File: src/rtl/gestor_vidas.sv
// rtl/gestor_vidas.sv - match controller: lives counters, round sequencing, serve requests
//
// Purpose: owns the left/right lives counters shown in the HUD and sequences each round.
//   The round order is IDLE -> PLAY -> PAUSE (after a goal) -> PLAY, until a side runs out of lives.
//   It then enters OVER. Ball motion is gated through freeze, and serve pulses relaunch the ball.
// Ports:
//   clk        in   system/pixel clock
//   rst_n      in   asynchronous reset, active low
//   frame_tick in   one-cycle pulse per video frame
//   start      in   start button level (rising edge acts)
//   goal_l     in   ball past left edge level (left concedes)
//   goal_r     in   ball past right edge level (right concedes)
//   vidasi     out  left lives
//   vidasd     out  right lives
//   freeze     out  1 = physics halted
//   serve      out  one-cycle serve pulse
//   serve_dir  out  serve direction, 0 = toward left, 1 = toward right
//   game_over  out  1 while in OVER
//   winner     out  01 left won, 10 right won, 11 draw, 00 none
module gestor_vidas #(
  parameter int MAX_LIVES    = 7,
  parameter int LIVES_W      = 3,
  parameter int PAUSE_FRAMES = 60,
  parameter int PAUSE_W      = 6
) (
  input  logic               clk,
  input  logic               rst_n,
  input  logic               frame_tick,
  input  logic               start,
  input  logic               goal_l,
  input  logic               goal_r,
  output logic [LIVES_W-1:0] vidasi,
  output logic [LIVES_W-1:0] vidasd,
  output logic               freeze,
  output logic               serve,
  output logic               serve_dir,
  output logic               game_over,
  output logic [1:0]         winner
);

  typedef enum logic [1:0] {S_IDLE, S_PLAY, S_PAUSE, S_OVER} state_t;

  localparam logic [LIVES_W-1:0] L_MAX   = LIVES_W'(MAX_LIVES);
  localparam logic [LIVES_W-1:0] L_ONE   = LIVES_W'(1);
  localparam logic [LIVES_W-1:0] L_ZERO  = '0;
  localparam logic [PAUSE_W-1:0] P_LAST  = PAUSE_W'(PAUSE_FRAMES - 1);
  localparam logic [PAUSE_W-1:0] P_ONE   = PAUSE_W'(1);

  state_t             r_state;
  logic [LIVES_W-1:0] r_vi, r_vd;
  logic               r_freeze, r_serve, r_dir, r_go;
  logic [1:0]         r_win;
  logic [PAUSE_W-1:0] r_cnt;

  // Input sync stage (_s) followed by a previous-value stage (_q) for edge detection.
  logic r_start_s, r_start_q, r_gl_s, r_gl_q, r_gr_s, r_gr_q;

  state_t             w_state_n;
  logic [LIVES_W-1:0] w_vi_n, w_vd_n;
  logic               w_freeze_n, w_serve_n, w_dir_n, w_go_n;
  logic [1:0]         w_win_n;
  logic [PAUSE_W-1:0] w_cnt_n;
  logic               w_start_ev, w_gl_ev, w_gr_ev;

  assign w_start_ev = r_start_s & ~r_start_q;
  assign w_gl_ev    = r_gl_s & ~r_gl_q;
  assign w_gr_ev    = r_gr_s & ~r_gr_q;

  always_ff @(posedge clk or negedge rst_n) begin
    if (!rst_n) begin
      r_state   <= S_IDLE;
      r_vi      <= L_MAX;
      r_vd      <= L_MAX;
      r_freeze  <= 1'b1;
      r_serve   <= 1'b0;
      r_dir     <= 1'b0;
      r_go      <= 1'b0;
      r_win     <= 2'b00;
      r_cnt     <= '0;
      r_start_s <= 1'b0;
      r_start_q <= 1'b0;
      r_gl_s    <= 1'b0;
      r_gl_q    <= 1'b0;
      r_gr_s    <= 1'b0;
      r_gr_q    <= 1'b0;
    end else begin
      r_state   <= w_state_n;
      r_vi      <= w_vi_n;
      r_vd      <= w_vd_n;
      r_freeze  <= w_freeze_n;
      r_serve   <= w_serve_n;
      r_dir     <= w_dir_n;
      r_go      <= w_go_n;
      r_win     <= w_win_n;
      r_cnt     <= w_cnt_n;
      r_start_s <= start;
      r_start_q <= r_start_s;
      r_gl_s    <= goal_l;
      r_gl_q    <= r_gl_s;
      r_gr_s    <= goal_r;
      r_gr_q    <= r_gr_s;
    end
  end

  always_comb begin
    w_state_n  = r_state;
    w_vi_n     = r_vi;
    w_vd_n     = r_vd;
    w_freeze_n = 1'b1;
    w_serve_n  = 1'b0;
    w_dir_n    = r_dir;
    w_go_n     = r_go;
    w_win_n    = r_win;
    w_cnt_n    = r_cnt;
    unique case (r_state)
      S_IDLE: begin
        if (w_start_ev) begin
          w_serve_n  = 1'b1;
          w_dir_n    = 1'b1;
          w_freeze_n = 1'b0;
          w_state_n  = S_PLAY;
        end
      end
      S_PLAY: begin
        w_freeze_n = 1'b0;
        if (w_gl_ev || w_gr_ev) begin
          // Saturate at zero so a counter can never wrap to a value the HUD misreads.
          if (w_gl_ev && r_vi != L_ZERO) w_vi_n = r_vi - L_ONE;
          if (w_gr_ev && r_vd != L_ZERO) w_vd_n = r_vd - L_ONE;
          w_freeze_n = 1'b1;
          // Serve goes toward the side that conceded; a double goal serves right.
          w_dir_n    = w_gr_ev;
          w_cnt_n    = '0;
          if (w_vi_n == L_ZERO || w_vd_n == L_ZERO) begin
            w_go_n    = 1'b1;
            w_win_n   = {w_vi_n == L_ZERO, w_vd_n == L_ZERO};
            w_state_n = S_OVER;
          end else begin
            w_state_n = S_PAUSE;
          end
        end
      end
      S_PAUSE: begin
        if (frame_tick) begin
          if (r_cnt == P_LAST) begin
            w_serve_n  = 1'b1;
            w_freeze_n = 1'b0;
            w_cnt_n    = '0;
            w_state_n  = S_PLAY;
          end else begin
            w_cnt_n = r_cnt + P_ONE;
          end
        end
      end
      S_OVER: begin
        if (w_start_ev) begin
          w_vi_n    = L_MAX;
          w_vd_n    = L_MAX;
          w_win_n   = 2'b00;
          w_go_n    = 1'b0;
          w_state_n = S_IDLE;
        end
      end
      default: w_state_n = S_IDLE;
    endcase
  end

  assign vidasi    = r_vi;
  assign vidasd    = r_vd;
  assign freeze    = r_freeze;
  assign serve     = r_serve;
  assign serve_dir = r_dir;
  assign game_over = r_go;
  assign winner    = r_win;

endmodule

File: config.mk
export PLATFORM = ihp-sg13g2
export DESIGN_NAME = gestor_vidas
export DESIGN_NICKNAME = d
export VERILOG_FILES = /design/src/rtl/gestor_vidas.sv
export SDC_FILE = /design/constraint.sdc
export NUM_CORES = 1
export LEC_CHECK = 0
export BUFFER_PORTS_ARGS = -buffer_cell sg13g2_buf_2
export CELL_PAD_IN_SITES_DETAIL_PLACEMENT = 1
export CELL_PAD_IN_SITES_GLOBAL_PLACEMENT = 1
export CORE_AREA = 20 20 93 96
export DETAILED_ROUTE_END_ITERATION = 10
export DIE_AREA = 0 0 113 116
export PLACE_DENSITY = 0.83
export SETUP_SLACK_MARGIN = 0.15
export SYNTH_ARGS = -nofsm -noshare
export SYNTH_HDL_FRONTEND = slang
export SYNTH_SLANG_ARGS = --single-unit
File: constraint.sdc
create_clock -name clk -period 1.4 [get_ports clk]
set_input_delay 0.28 -clock clk [delete_from_list [all_inputs] [get_ports clk]]
set_output_delay 0.28 -clock clk [all_outputs]
set_load 0.005 [all_outputs]
Yosys cells after proc, flatten, opt, wreduce, memory -nomap -nowiden --
Index checks and enable logic that the tools add are counted.
Operators by class: muxes and demuxes 41, add/sub/neg operators 3, bitwise logic cells 6, eq/ne operators 10, reduce and logical (&&, ||, !) cells 17
Operators by type and width (count):
- 2-to-1 mux 3 bit | 9
- 2-to-1 mux 6 bit | 3
- 2-to-1 mux 2 bit | 7
- 2-to-1 mux 1 bit | 13
- inequality test 2 bit (second input constant) | 6
- case mux 3 bit (2 select lines) | 2
- case mux 6 bit (2 select lines) | 1
- AND reduction 3 bit | 3
- case mux 2 bit (4 select lines) | 1
- adder 6 x 1 -> 6 bit (second input constant) | 1
- equality test 6 bit (second input constant) | 1
- logical NOT 3 bit | 2
- case mux 1 bit (2 select lines) | 3
- nonzero test 2 bit | 3
- nonzero test 3 bit | 2
- subtractor 3 x 1 -> 3 bit (second input constant) | 2
- AND reduction 5 bit | 1
- equality test 2 bit (second input constant) | 2
- case mux 2 bit (2 select lines) | 1
- AND reduction 4 bit | 1
- bitwise AND 1 bit | 3
- inverter 1 bit | 3
- case mux 1 bit (3 select lines) | 1
- equality test 2 x 1 -> 1 bit (second input constant) | 1
- other kinds (3) | 5
Storage, ports and cells: output and inout bits 12, register bits 26, input port bits 6, logic and storage cells 92

Depth between registers and ports, before layout --
Gate-level depths: netlist (run 1).
word-level depth 11, mapped depth 6, depth with buffers taken out 4

Worst setup path after synthesis (run 1) --
OpenSTA, ideal clock, no wires.
path type flip-flop to flip-flop, from reg r_cnt[0], to reg r_state[0], slack 0.395 ns, setup time 0.140 ns, clock period less this slack 1.005 ns, data required time 1.260 ns, path buffers 1, cell stages (with the launch flop) 6, data arrival time 0.865 ns, path through dfrbpq_1 buf_8 nand4_1 nand3b_1 or3_1 a221oi_1
On the way: longest elaborated chain between the ends 3
RTL lines:
- from (decl) | line 53 | logic [PAUSE_W-1:0] r_cnt;
- from (signal assigned) | line 95 | r_cnt <= w_cnt_n;
- equality test 6 bit | line 145 | if (r_cnt == P_LAST) begin
- inequality test 2 bit (no line)
- AND reduction 5 bit (no line)
- to (signal assigned) | line 87 | r_state <= w_state_n;
- to (decl) | line 49 | state_t r_state;
Every way passes these cells. A chain may end at the register's enable or synchronous reset.

Worst setup path after layout (run 1) --
from reg r_cnt[3], to reg r_state[0]
Same word-level chain as after synthesis.

==> impl_metrics.ini, run 1 <==
[run_status]
status = finished, final reports clean

[timing]
timing.final.crit_period_ns = 1.13
setup_violations = 0
hold_violations = 0
drv_fanout = 0
rsz0062_at_grt = no
fmax_ghz = 0.886
tightest_slew_ns = 0.318
period_share_pct = 80.7
slew_headroom_pct = 87.3
skew_ns = 0.00462
fin_tns_setup_ns = 0
slew_viol_final = 0
fin_hold_ws_ns = 0.165

[hold_path]
hold_path_end = r_start_s
min-delay-start = start
hold_path_class = in2reg
timing.hold.worst_path_depth = 1

[floorplanning]
die_x_um = 113
tap_cells = 0
start_util_pct = 44.2
io_pins = 18
core_um2 = 5210
rows = 19
die_y_um = 116
die-area_um2 = 13100

[clocking]
cts_made_buffers = 5
cts_hold_buf = 0
cts_sinks = 26
cts_tree = built
root_buffer = buf_4
htree_levels = 2
clk_pin_slew_worst_paths_ns = 0.05
clk_latency_ns = 0.20
clock_path_buffers = 2

[worst_setup_path]
end_kind = flip-flop
critPathLaunchType = flip-flop
r2r_cells = 4
path_max_fanout = 5
timing_worst_setup_path_type = reg2reg
worstPathRequired_ns = 1.46
cp.arrival_ns = 1.19
r2r_slack_ns = 0.27
rr_startpoint = r_cnt[3]
r2r-end = r_state[0]

[detailed_routing]
dr.pass1.iters = 4
ant_nets = 0
drc = 0
drt-total-wl_um = 4500
viasPerCell = 6.59
route.vias.total = 1120
wl_per_cell_um = 26.4
first_iter_violations = 85

[final_layout]
drive_above_1_share_pct = 12.9
nNetsFinal = 176
fill_cells = 362
final_util_pct = 49.5
num_antenna_cells = 0
syn_to_final_growth_pct = 12.1
mostFrequentLayoutCells = 26 x dfrbpq_1, 17 x buf_2, 16 x inv_1
final_common_cell = dfrbpq_1
multiInputGateArea_um2 = 894
regArea_um2 = 1270

[grt]
grt_pass1_vias = 1117
grtUsageTotal_pct = 5.03
grt_pass1_wl_um = 7280
gr-total-overflow = 0
grt_start_max_net_pins = 9
antenna_found_initial = 0

[place]
dp_hpwl_um = 3490
port_buffers = 17
place_congestion = 0.498

[synthesis]
ys_seq_area_share_pct = 55.4
avgSynthCellArea_um2 = 16.7
synth_area_um2 = 2300
yosysWarnings = 1
ys_seq_elements = 26
postSynthCellCount = 138
ys_types = 23
postSynthNetCount = 144

[power_and_ir_drop]
power.total_mw = 2.31
vdd_drop_max_v = 0.00437
p_per_area_nw_per_um2 = 895
total_leakage_power_nw = 159

[run]
cap_violations = 0
## area by class of cell
type                       instances  area share [%]
sequential                        26            49.4
timing repair buffer              30            9.65
clock inverter                     2           0.423
clock buffer                       5            2.82
multi-input combinational         93            34.7
inverter                          14            2.96
## state kept, by name, summed over array words and instances, names as in the netlist
name / count
vidasd: 3
vidasi: 3
r_state: 2
r_start_s: 1
serve_dir: 1
winner: 2
r_start_q: 1
r_gl_q: 1
game_over: 1
r_gr_s: 1
r_cnt: 6
r_gl_s: 1
serve: 1
r_gr_q: 1
freeze: 1
## where the power goes
part	switching (mW)	internal, mW
registers	0.113	1.30
clock network	0.161	0.136
logic	0.351	0.242
total	0.625	1.68
## layer usage
layer / GRT usage (%) / share of wire, % / vias up / routed length, um
Metal4: 0.0357 / 2.5 / 0 / 113
Metal2: 13.6 / 59 / 521 / 2630
Metal1: - / - / 571 / -
Metal3: 7.19 / 39 / 28 / 1750
Metal5: 0 / 0 / - / 0
## critical path: stages (launching register included)
cell,delay (ns)
dfrbpq_1,0.23
nand4_1,0.18
nand3b_1,0.23
or3_1,0.21
a221oi_1,0.13
## cells in the mapped netlist
| master | count | area share, % |
|---|---|---|
| nand2b_1 | 4 | 1.6 |
| nor2_1 | 5 | 1.6 |
| or2_1 | 1 | 0.39 |
| a22oi_1 | 6 | 2.8 |
| nand3b_1 | 5 | 2.8 |
| or4_1 | 1 | 0.63 |
| dfrbpq_1 | 26 | 55 |
| buf_1 | 3 | 0.95 |
| o21ai_1 | 15 | 5.9 |
| inv_1 | 14 | 3.3 |
| nor4_1 | 2 | 0.95 |
| a21o_1 | 1 | 0.55 |
| buf_8 | 1 | 1.0 |
| nand3_1 | 14 | 5.5 |
| a221oi_1 | 2 | 1.3 |
| nand4_1 | 6 | 2.8 |
| nand2_1 | 8 | 2.5 |
| and2_1 | 7 | 2.8 |
| a21oi_1 | 6 | 2.4 |
| or3_1 | 3 | 1.7 |
| nor3_1 | 3 | 1.2 |
| buf_2 | 1 | 0.39 |
| nor2b_1 | 4 | 1.6 |
## worst max-delay path by stage
stage             start         end  slack [ns]  depth (start not counted)
6_report       r_cnt[3]  r_state[0]        0.27                          4
4_1_cts        r_cnt[3]  r_state[0]        0.26                          4
2_1_floorplan  r_cnt[0]  r_state[0]        0.40                          5
5_1_grt        r_cnt[3]  r_state[0]        0.16                          4
3_5_place_dp   r_cnt[3]  r_state[0]        0.28                          4
3_3_place_gp   r_cnt[1]  r_state[0]        0.33                          4
## logic make-up after synthesis
kind of cell    count (synthesis)  synth area share (%)
simple gates                   63                  26.0
compound gates                 30                  12.9
flops                          26                  55.4
buf+inv                        19                  5.68
## repair_timing
item | 4_1_cts | 5_1_grt
resized for setup | 0 | 0
hold endpoints to repair | 0 | 0
setup endpoints to repair | 0 | 1
setup buffers | 0 | 3
## per-stage QoR
stage | cell area, um^2 | std cells | setup WS [ns]
final | 2580 | 170 | 0.271
after global routing | 2580 | 170 | 0.155
after CTS | 2550 | 167 | 0.259
after detailed placement | 2470 | 160 | 0.279
after global placement | 2470 | 160 | 0.325
after floorplan | 2300 | 138 | 0.395
(Power assumes the default switching activity.)
==> run 2: changes to the inputs <==
--- a/config.mk
+++ b/config.mk
@@ -5,13 +5,14 @@
 export SDC_FILE = /design/constraint.sdc
 export NUM_CORES = 1
 export LEC_CHECK = 0
+export ABC_AREA = 1
 export BUFFER_PORTS_ARGS = -buffer_cell sg13g2_buf_2
 export CELL_PAD_IN_SITES_DETAIL_PLACEMENT = 1
 export CELL_PAD_IN_SITES_GLOBAL_PLACEMENT = 1
-export CORE_AREA = 20 20 93 96
+export CORE_AREA = 20 20 97 100
 export DETAILED_ROUTE_END_ITERATION = 10
-export DIE_AREA = 0 0 113 116
-export PLACE_DENSITY = 0.83
+export DIE_AREA = 0 0 117 120
+export PLACE_DENSITY = 0.79
 export SETUP_SLACK_MARGIN = 0.15
 export SYNTH_ARGS = -nofsm -noshare
 export SYNTH_HDL_FRONTEND = slang
==> constraint.sdc (replaced) <==
create_clock -name clk -period 1 [get_ports clk]
set_input_delay 0.2 -clock clk [delete_from_list [all_inputs] [get_ports clk]]
set_output_delay 0.2 -clock clk [all_outputs]
set_load 0.005 [all_outputs]
==> run 2 against run 1 <==
- global-route usage shrank 0.37 points
- worst setup slack lost 0.18 ns
- clock skew is essentially flat
- largest power group unchanged
- utilization grew 0.41 points
- largest cell class unchanged
- die area grew 7.1%
- critical endpoint is now vidasi[0]
- wire length grew 5.2%
- via count grew 3.1%
==> impl_metrics.ini, run 2 <==
[final_layout]
final_util_pct = 49.9
final_common_cell = buf_1
syn_to_final_growth_pct = 27.0
drive_above_1_share_pct = 38.7
nNetsFinal = 210
largest_reg_flops = 6
num_antenna_cells = 0
mostFrequentLayoutCells = 25 x buf_1, 23 x buf_2, 22 x nand2_1
top_register = r_cnt

[detailed_routing]
wl_per_cell_um = 23.2
dr.pass1.iters = 4
viasPerCell = 5.66
drc = 0
route.vias.total = 1155
first_iter_violations = 58
drt-total-wl_um = 4730
ant_nets = 0

[run_status]
status = finished, final reports clean

[timing]
slew_headroom_pct = 92.1
rsz0062_at_grt = yes
tightest_slew_ns = 0.197
setup_violations = 0
slew_viol_final = 0
period_share_pct = 91.4
hold_violations = 0
timing.final.crit_period_ns = 0.914
drv_fanout = 0
fin_tns_setup_ns = 0
fmax_ghz = 1.09
skew_ns = 0.00422

[worst_setup_path]
path_max_fanout = 6
cp.arrival_ns = 0.98
end_kind = flip-flop
critPathLaunchType = flip-flop
r2r_slack_ns = 0.09
worstPathRequired_ns = 1.07
r2r-end = vidasi[0]
rr_startpoint = r_gr_q
r2r_cells = 8
timing_worst_setup_path_type = reg2reg

[power_and_ir_drop]
clockPowerShare_pct = 13.0
vdd_drop_max_v = 0.00932
combPwrFrac_pct = 29.3
switching_share_pct = 26.7
p_int_mw = 2.33
total_leakage_power_nw = 174
seq_power_share_pct = 57.7
switching_power_mw = 0.846
p_per_area_nw_per_um2 = 1100

[floorplanning]
rows = 20
io_pins = 18
start_util_pct = 39.3
die_y_um = 120
die_x_um = 117
core_um2 = 5810
tap_cells = 0
die-area_um2 = 14000

[synthesis]
synth_area_um2 = 2280
postSynthNetCount = 153
synth_flop_cell = dfrbpq_1
postSynthCellCount = 147
synth_top_cell_by_area = dfrbpq_1
yosysMostFrequentCell = nand2_1
yosys-top-cells-area = dfrbpq_1 56%, nand2_1 11%, nand3_1 5.2%
ys_seq_area_share_pct = 55.9
ys_types = 18
yosys-top-cells-count = 34 x nand2_1, 26 x dfrbpq_1, 18 x inv_1
ys_seq_elements = 26
synth.top_cell.area_share_pct = 55.9
yosysWarnings = 1
avgSynthCellArea_um2 = 15.5

[grt]
antenna_found_initial = 0
use_metal2_pct = 12.7
grtUsageTotal_pct = 4.66
grt_pass1_wl_um = 7220
grt_use_metal3_pct = 6.73
grt_pass1_vias = 1172
busiest_layer = Metal2
gr-total-overflow = 0
grt_start_max_net_pins = 9
use_metal4_pct = 0.104

[clocking]
root_buffer = buf_4
clk_pin_slew_worst_paths_ns = 0.05
cts_made_buffers = 5
clk_latency_ns = 0.20
cts_hold_buf = 0
clock_path_buffers = 2
htree_levels = 2
cts_tree = built
cts_sinks = 26

[hold_path]
min-delay-start = goal_l
hold_path_end = r_gl_s
hold_path_class = in2reg
timing.hold.worst_path_depth = 1

[run]
cap_violations = 0

[place]
place_congestion = 0.472
dp_hpwl_um = 3080
port_buffers = 17
run 2: cell types whose count changed after synthesis, sizes merged, moves of 6 or more:
cell	previous run	this run
nand2	8	40
o21ai	15	4
nor2	5	15
and2	7	0
a21oi	6	12
inv	14	20
nand4	6	0
run 2: through the flow:
stage	area (um^2)	instances	total power, mW	hold slack, ns	setup slack [ns]
2_1_floorplan	2280	147	2.24	0.202	0.179
3_3_place_gp	2490	171	2.46	0.206	0.0501
3_5_place_dp	2490	171	2.50	0.209	0.0194
4_1_cts	2760	194	3.04	0.0787	0.125
5_1_grt	2900	204	3.34	0.0666	0.0150
6_report	2900	204	3.17	0.0850	0.0862
run 2: worst max-delay path by stage:
stage | slack, ns | from | cells after the start | end
final | 0.09 | r_gr_q | 8 | vidasi[0]
after detailed placement | 0.02 | r_state[0] | 8 | winner[1]
after global placement | 0.05 | r_state[0] | 8 | game_over
after global routing | 0.02 | r_gr_q | 8 | vidasi[0]
after CTS | 0.12 | r_gr_q | 8 | vidasi[0]
after floorplan | 0.18 | r_state[1] | 6 | vidasd[1]
run 2: logic make-up after synthesis:
family / synth area share, %
flops: 55.9
simple gates: 29.4
buf+inv: 5.97
compound gates: 8.83
run 2: cell type report:
class / count / area (um^2)
multi-input cells: 100 / 949
flip-flops and latches: 26 / 1290
fillers: 424 / 2910
clock buffers: 5 / 72.6
clock inverters: 2 / 10.9
repair buffers: 51 / 452
inverters: 20 / 125
run 2: metal layers:
layer	wire (um)	share of wire [%]	up-vias
Metal1	-	-	604
Metal2	2730	58	535
Metal3	1900	40	16
Metal4	91	1.9	0
Metal5	0	0	-
run 2: power by group through the flow:
stage / clock, mW / sequential (mW) / combinational (mW)
after floorplan: 0 / 1.80 / 0.449
after global placement: 0 / 1.81 / 0.656
after detailed placement: 0 / 1.82 / 0.678
after CTS: 0.428 / 1.82 / 0.789
after global routing: 0.459 / 1.85 / 1.03
final: 0.413 / 1.83 / 0.929
run 2: what timing repair did:
item,4_1_cts,5_1_grt
resized for setup,17,21
setup endpoints to repair,17,19
pin swaps,10,8
setup buffers,16,10
run 2: critical path: stages, from the launching register on:
cell and delay [ns]:
dfrbpq_1 0.19, inv_2 0.03, nand2_2 0.05, nand2_2 0.07, nand2_2 0.05, nand2b_2 0.11, buf_2 0.11, buf_2 0.08
o21ai_1 0.10
==> run 3: changes to the inputs <==
--- a/config.mk
+++ b/config.mk
@@ -9,10 +9,10 @@
 export BUFFER_PORTS_ARGS = -buffer_cell sg13g2_buf_2
 export CELL_PAD_IN_SITES_DETAIL_PLACEMENT = 1
 export CELL_PAD_IN_SITES_GLOBAL_PLACEMENT = 1
-export CORE_AREA = 20 20 97 100
+export CORE_AREA = 20 20 93 96
 export DETAILED_ROUTE_END_ITERATION = 10
-export DIE_AREA = 0 0 117 120
-export PLACE_DENSITY = 0.79
+export DIE_AREA = 0 0 113 116
+export PLACE_DENSITY = 0.83
 export SETUP_SLACK_MARGIN = 0.15
 export SYNTH_ARGS = -nofsm -noshare
 export SYNTH_HDL_FRONTEND = slang
==> constraint.sdc (replaced) <==
create_clock -name clk -period 1.09 [get_ports clk]
set_input_delay 0.218 -clock clk [delete_from_list [all_inputs] [get_ports clk]]
set_output_delay 0.218 -clock clk [all_outputs]
set_load 0.005 [all_outputs]
==> run 3 against run 2 <==
- via count shrank 3.6%
- flip-flop and latch count did not move
- fmax shrank 4.8%
- first-iteration DRC count grew 8.6%
- utilization rose by 4.1 points
- die area decreased by 6.6%
- register-to-register slack better by 0.04 ns
- critical path type unchanged
- design area shrank 3.0%
- largest power group unchanged
- power down 9.7%
- non-clock buffer count is 7 lower
- clock skew increased by 0.0023 ns
==> impl_metrics.ini, run 3 (same netlist as run 2, synthesis figures left out) <==
[clocking]
clk_pin_slew_worst_paths_ns = 0.05
cts_sinks = 26
clk_latency_ns = 0.20
htree_levels = 2
cts_made_buffers = 5
clock_path_buffers = 2
cts_tree = built
cts_hold_buf = 0
root_buffer = buf_4

[run]
cap_violations = 0

[grt]
gr-total-overflow = 0
grtUsageTotal_pct = 4.41
grt_pass1_vias = 1071
grt_pass1_wl_um = 6430
grt_start_max_net_pins = 9
antenna_found_initial = 0

[floorplanning]
die_x_um = 113
rows = 19
io_pins = 18
tap_cells = 0
core_um2 = 5210
die_y_um = 116
die-area_um2 = 13100
start_util_pct = 43.8

[detailed_routing]
dr.pass1.iters = 4
first_iter_violations = 63
drc = 0
viasPerCell = 5.65
route.vias.total = 1113
drt-total-wl_um = 4590
wl_per_cell_um = 23.3
ant_nets = 0

[timing]
fin_tns_setup_ns = 0
period_share_pct = 88.0
timing.final.crit_period_ns = 0.960
skew_ns = 0.00648
layout_setup_ws_ns = 0.130
slew_headroom_pct = 91.1
drv_fanout = 0
hold_violations = 0
fmax_ghz = 1.04
tightest_slew_ns = 0.223
rsz0062_at_grt = yes
setup_violations = 0
slew_viol_final = 0

[final_layout]
final_common_cell = buf_1
top_register = r_cnt
mostFrequentLayoutCells = 23 x buf_1, 22 x nand2_1, 22 x dfrbpq_1
drive_above_1_share_pct = 31.5
largest_reg_flops = 6
syn_to_final_growth_pct = 23.2
fin_area_um2 = 2810
final_util_pct = 54.0
nNetsFinal = 203
num_antenna_cells = 0

[power_and_ir_drop]
vdd_drop_max_v = 0.00853
total_leakage_power_nw = 144
p_per_area_nw_per_um2 = 1020
power.total_mw = 2.87

[worst_setup_path]
timing_worst_setup_path_type = reg2reg
startpoint = r_gr_q
r2r_cells = 9
crit_path_end = r_state[1]
critPathLaunchType = flip-flop
r2r_slack_ns = 0.13
rr_startpoint = r_gr_q
cp.arrival_ns = 1.03
worstPathRequired_ns = 1.16
path_max_fanout = 4
end_kind = flip-flop
r2r-end = r_state[1]

[place]
placed_area_um2 = 2460
pre_cts_ws_ns = 0.0680
port_buffers = 17
place_congestion = 0.474
dp_hpwl_um = 3180

[run_status]
status = finished, final reports clean

[hold_path]
hold_path_class = in2reg
## run 3: cell types whose count changed in the layout (fill, tap and decap cells not counted), sizes merged
cell	before	now
buf	56	49
## run 3: worst min-delay path by stage
| stage | startpoint | to | slack [ns] | cells after the start |
|---|---|---|---|---|
| 4_1_cts | start | r_start_s | 0.10 | 1 |
| 6_report | start | r_start_s | 0.11 | 1 |
| 5_1_grt | goal_r | r_gr_s | 0.09 | 1 |
| 3_3_place_gp | r_gr_s | r_gr_q | 0.21 | 0 |
| 3_5_place_dp | r_gr_s | r_gr_q | 0.21 | 0 |
| 2_1_floorplan | r_gr_s | r_gr_q | 0.20 | 0 |
## run 3: metal layers
metal   GRT usage [%]  routed length [um]
Metal2           11.4                2770
Metal3           6.68                1710
Metal4              0                 110
Metal5              0                   0
## run 3: final cells by class
| class | count | area (um^2) |
|---|---|---|
| repair buffers | 44 | 401 |
| clock buffers | 5 | 72.6 |
| clock inverters | 2 | 10.9 |
| flip-flops and latches | 26 | 1280 |
| fillers | 355 | 2400 |
| multi-input cells | 100 | 925 |
| inverters | 20 | 120 |
## run 3: timing repair
item / in CTS / in global routing
pin swaps: 0 / 12
setup buffers: 3 / 18
gates resized for setup: 3 / 25
setup endpoints to repair: 10 / 15
## run 3: power by group
| group | internal (mW) | switching (mW) |
|---|---|---|
| combinational | 0.355 | 0.452 |
| clock | 0.175 | 0.207 |
| sequential | 1.57 | 0.104 |
| total | 2.10 | 0.763 |
## run 3: metrics by stage
step,hold slack (ns),cells
floorplan,0.202,147
global placement,0.207,169
detailed placement,0.208,169
CTS,0.103,179
global route,0.0876,197
finish,0.110,197
## run 3: worst max-delay path, stage by stage, from the launching register on
cell	delay, ns
dfrbpq_1	0.18
inv_2	0.03
nand2_2	0.07
nand2_2	0.05
buf_1	0.08
nor2_1	0.04
nor2_1	0.10
nand3_1	0.14
nand2_1	0.08
nand2_1	0.06
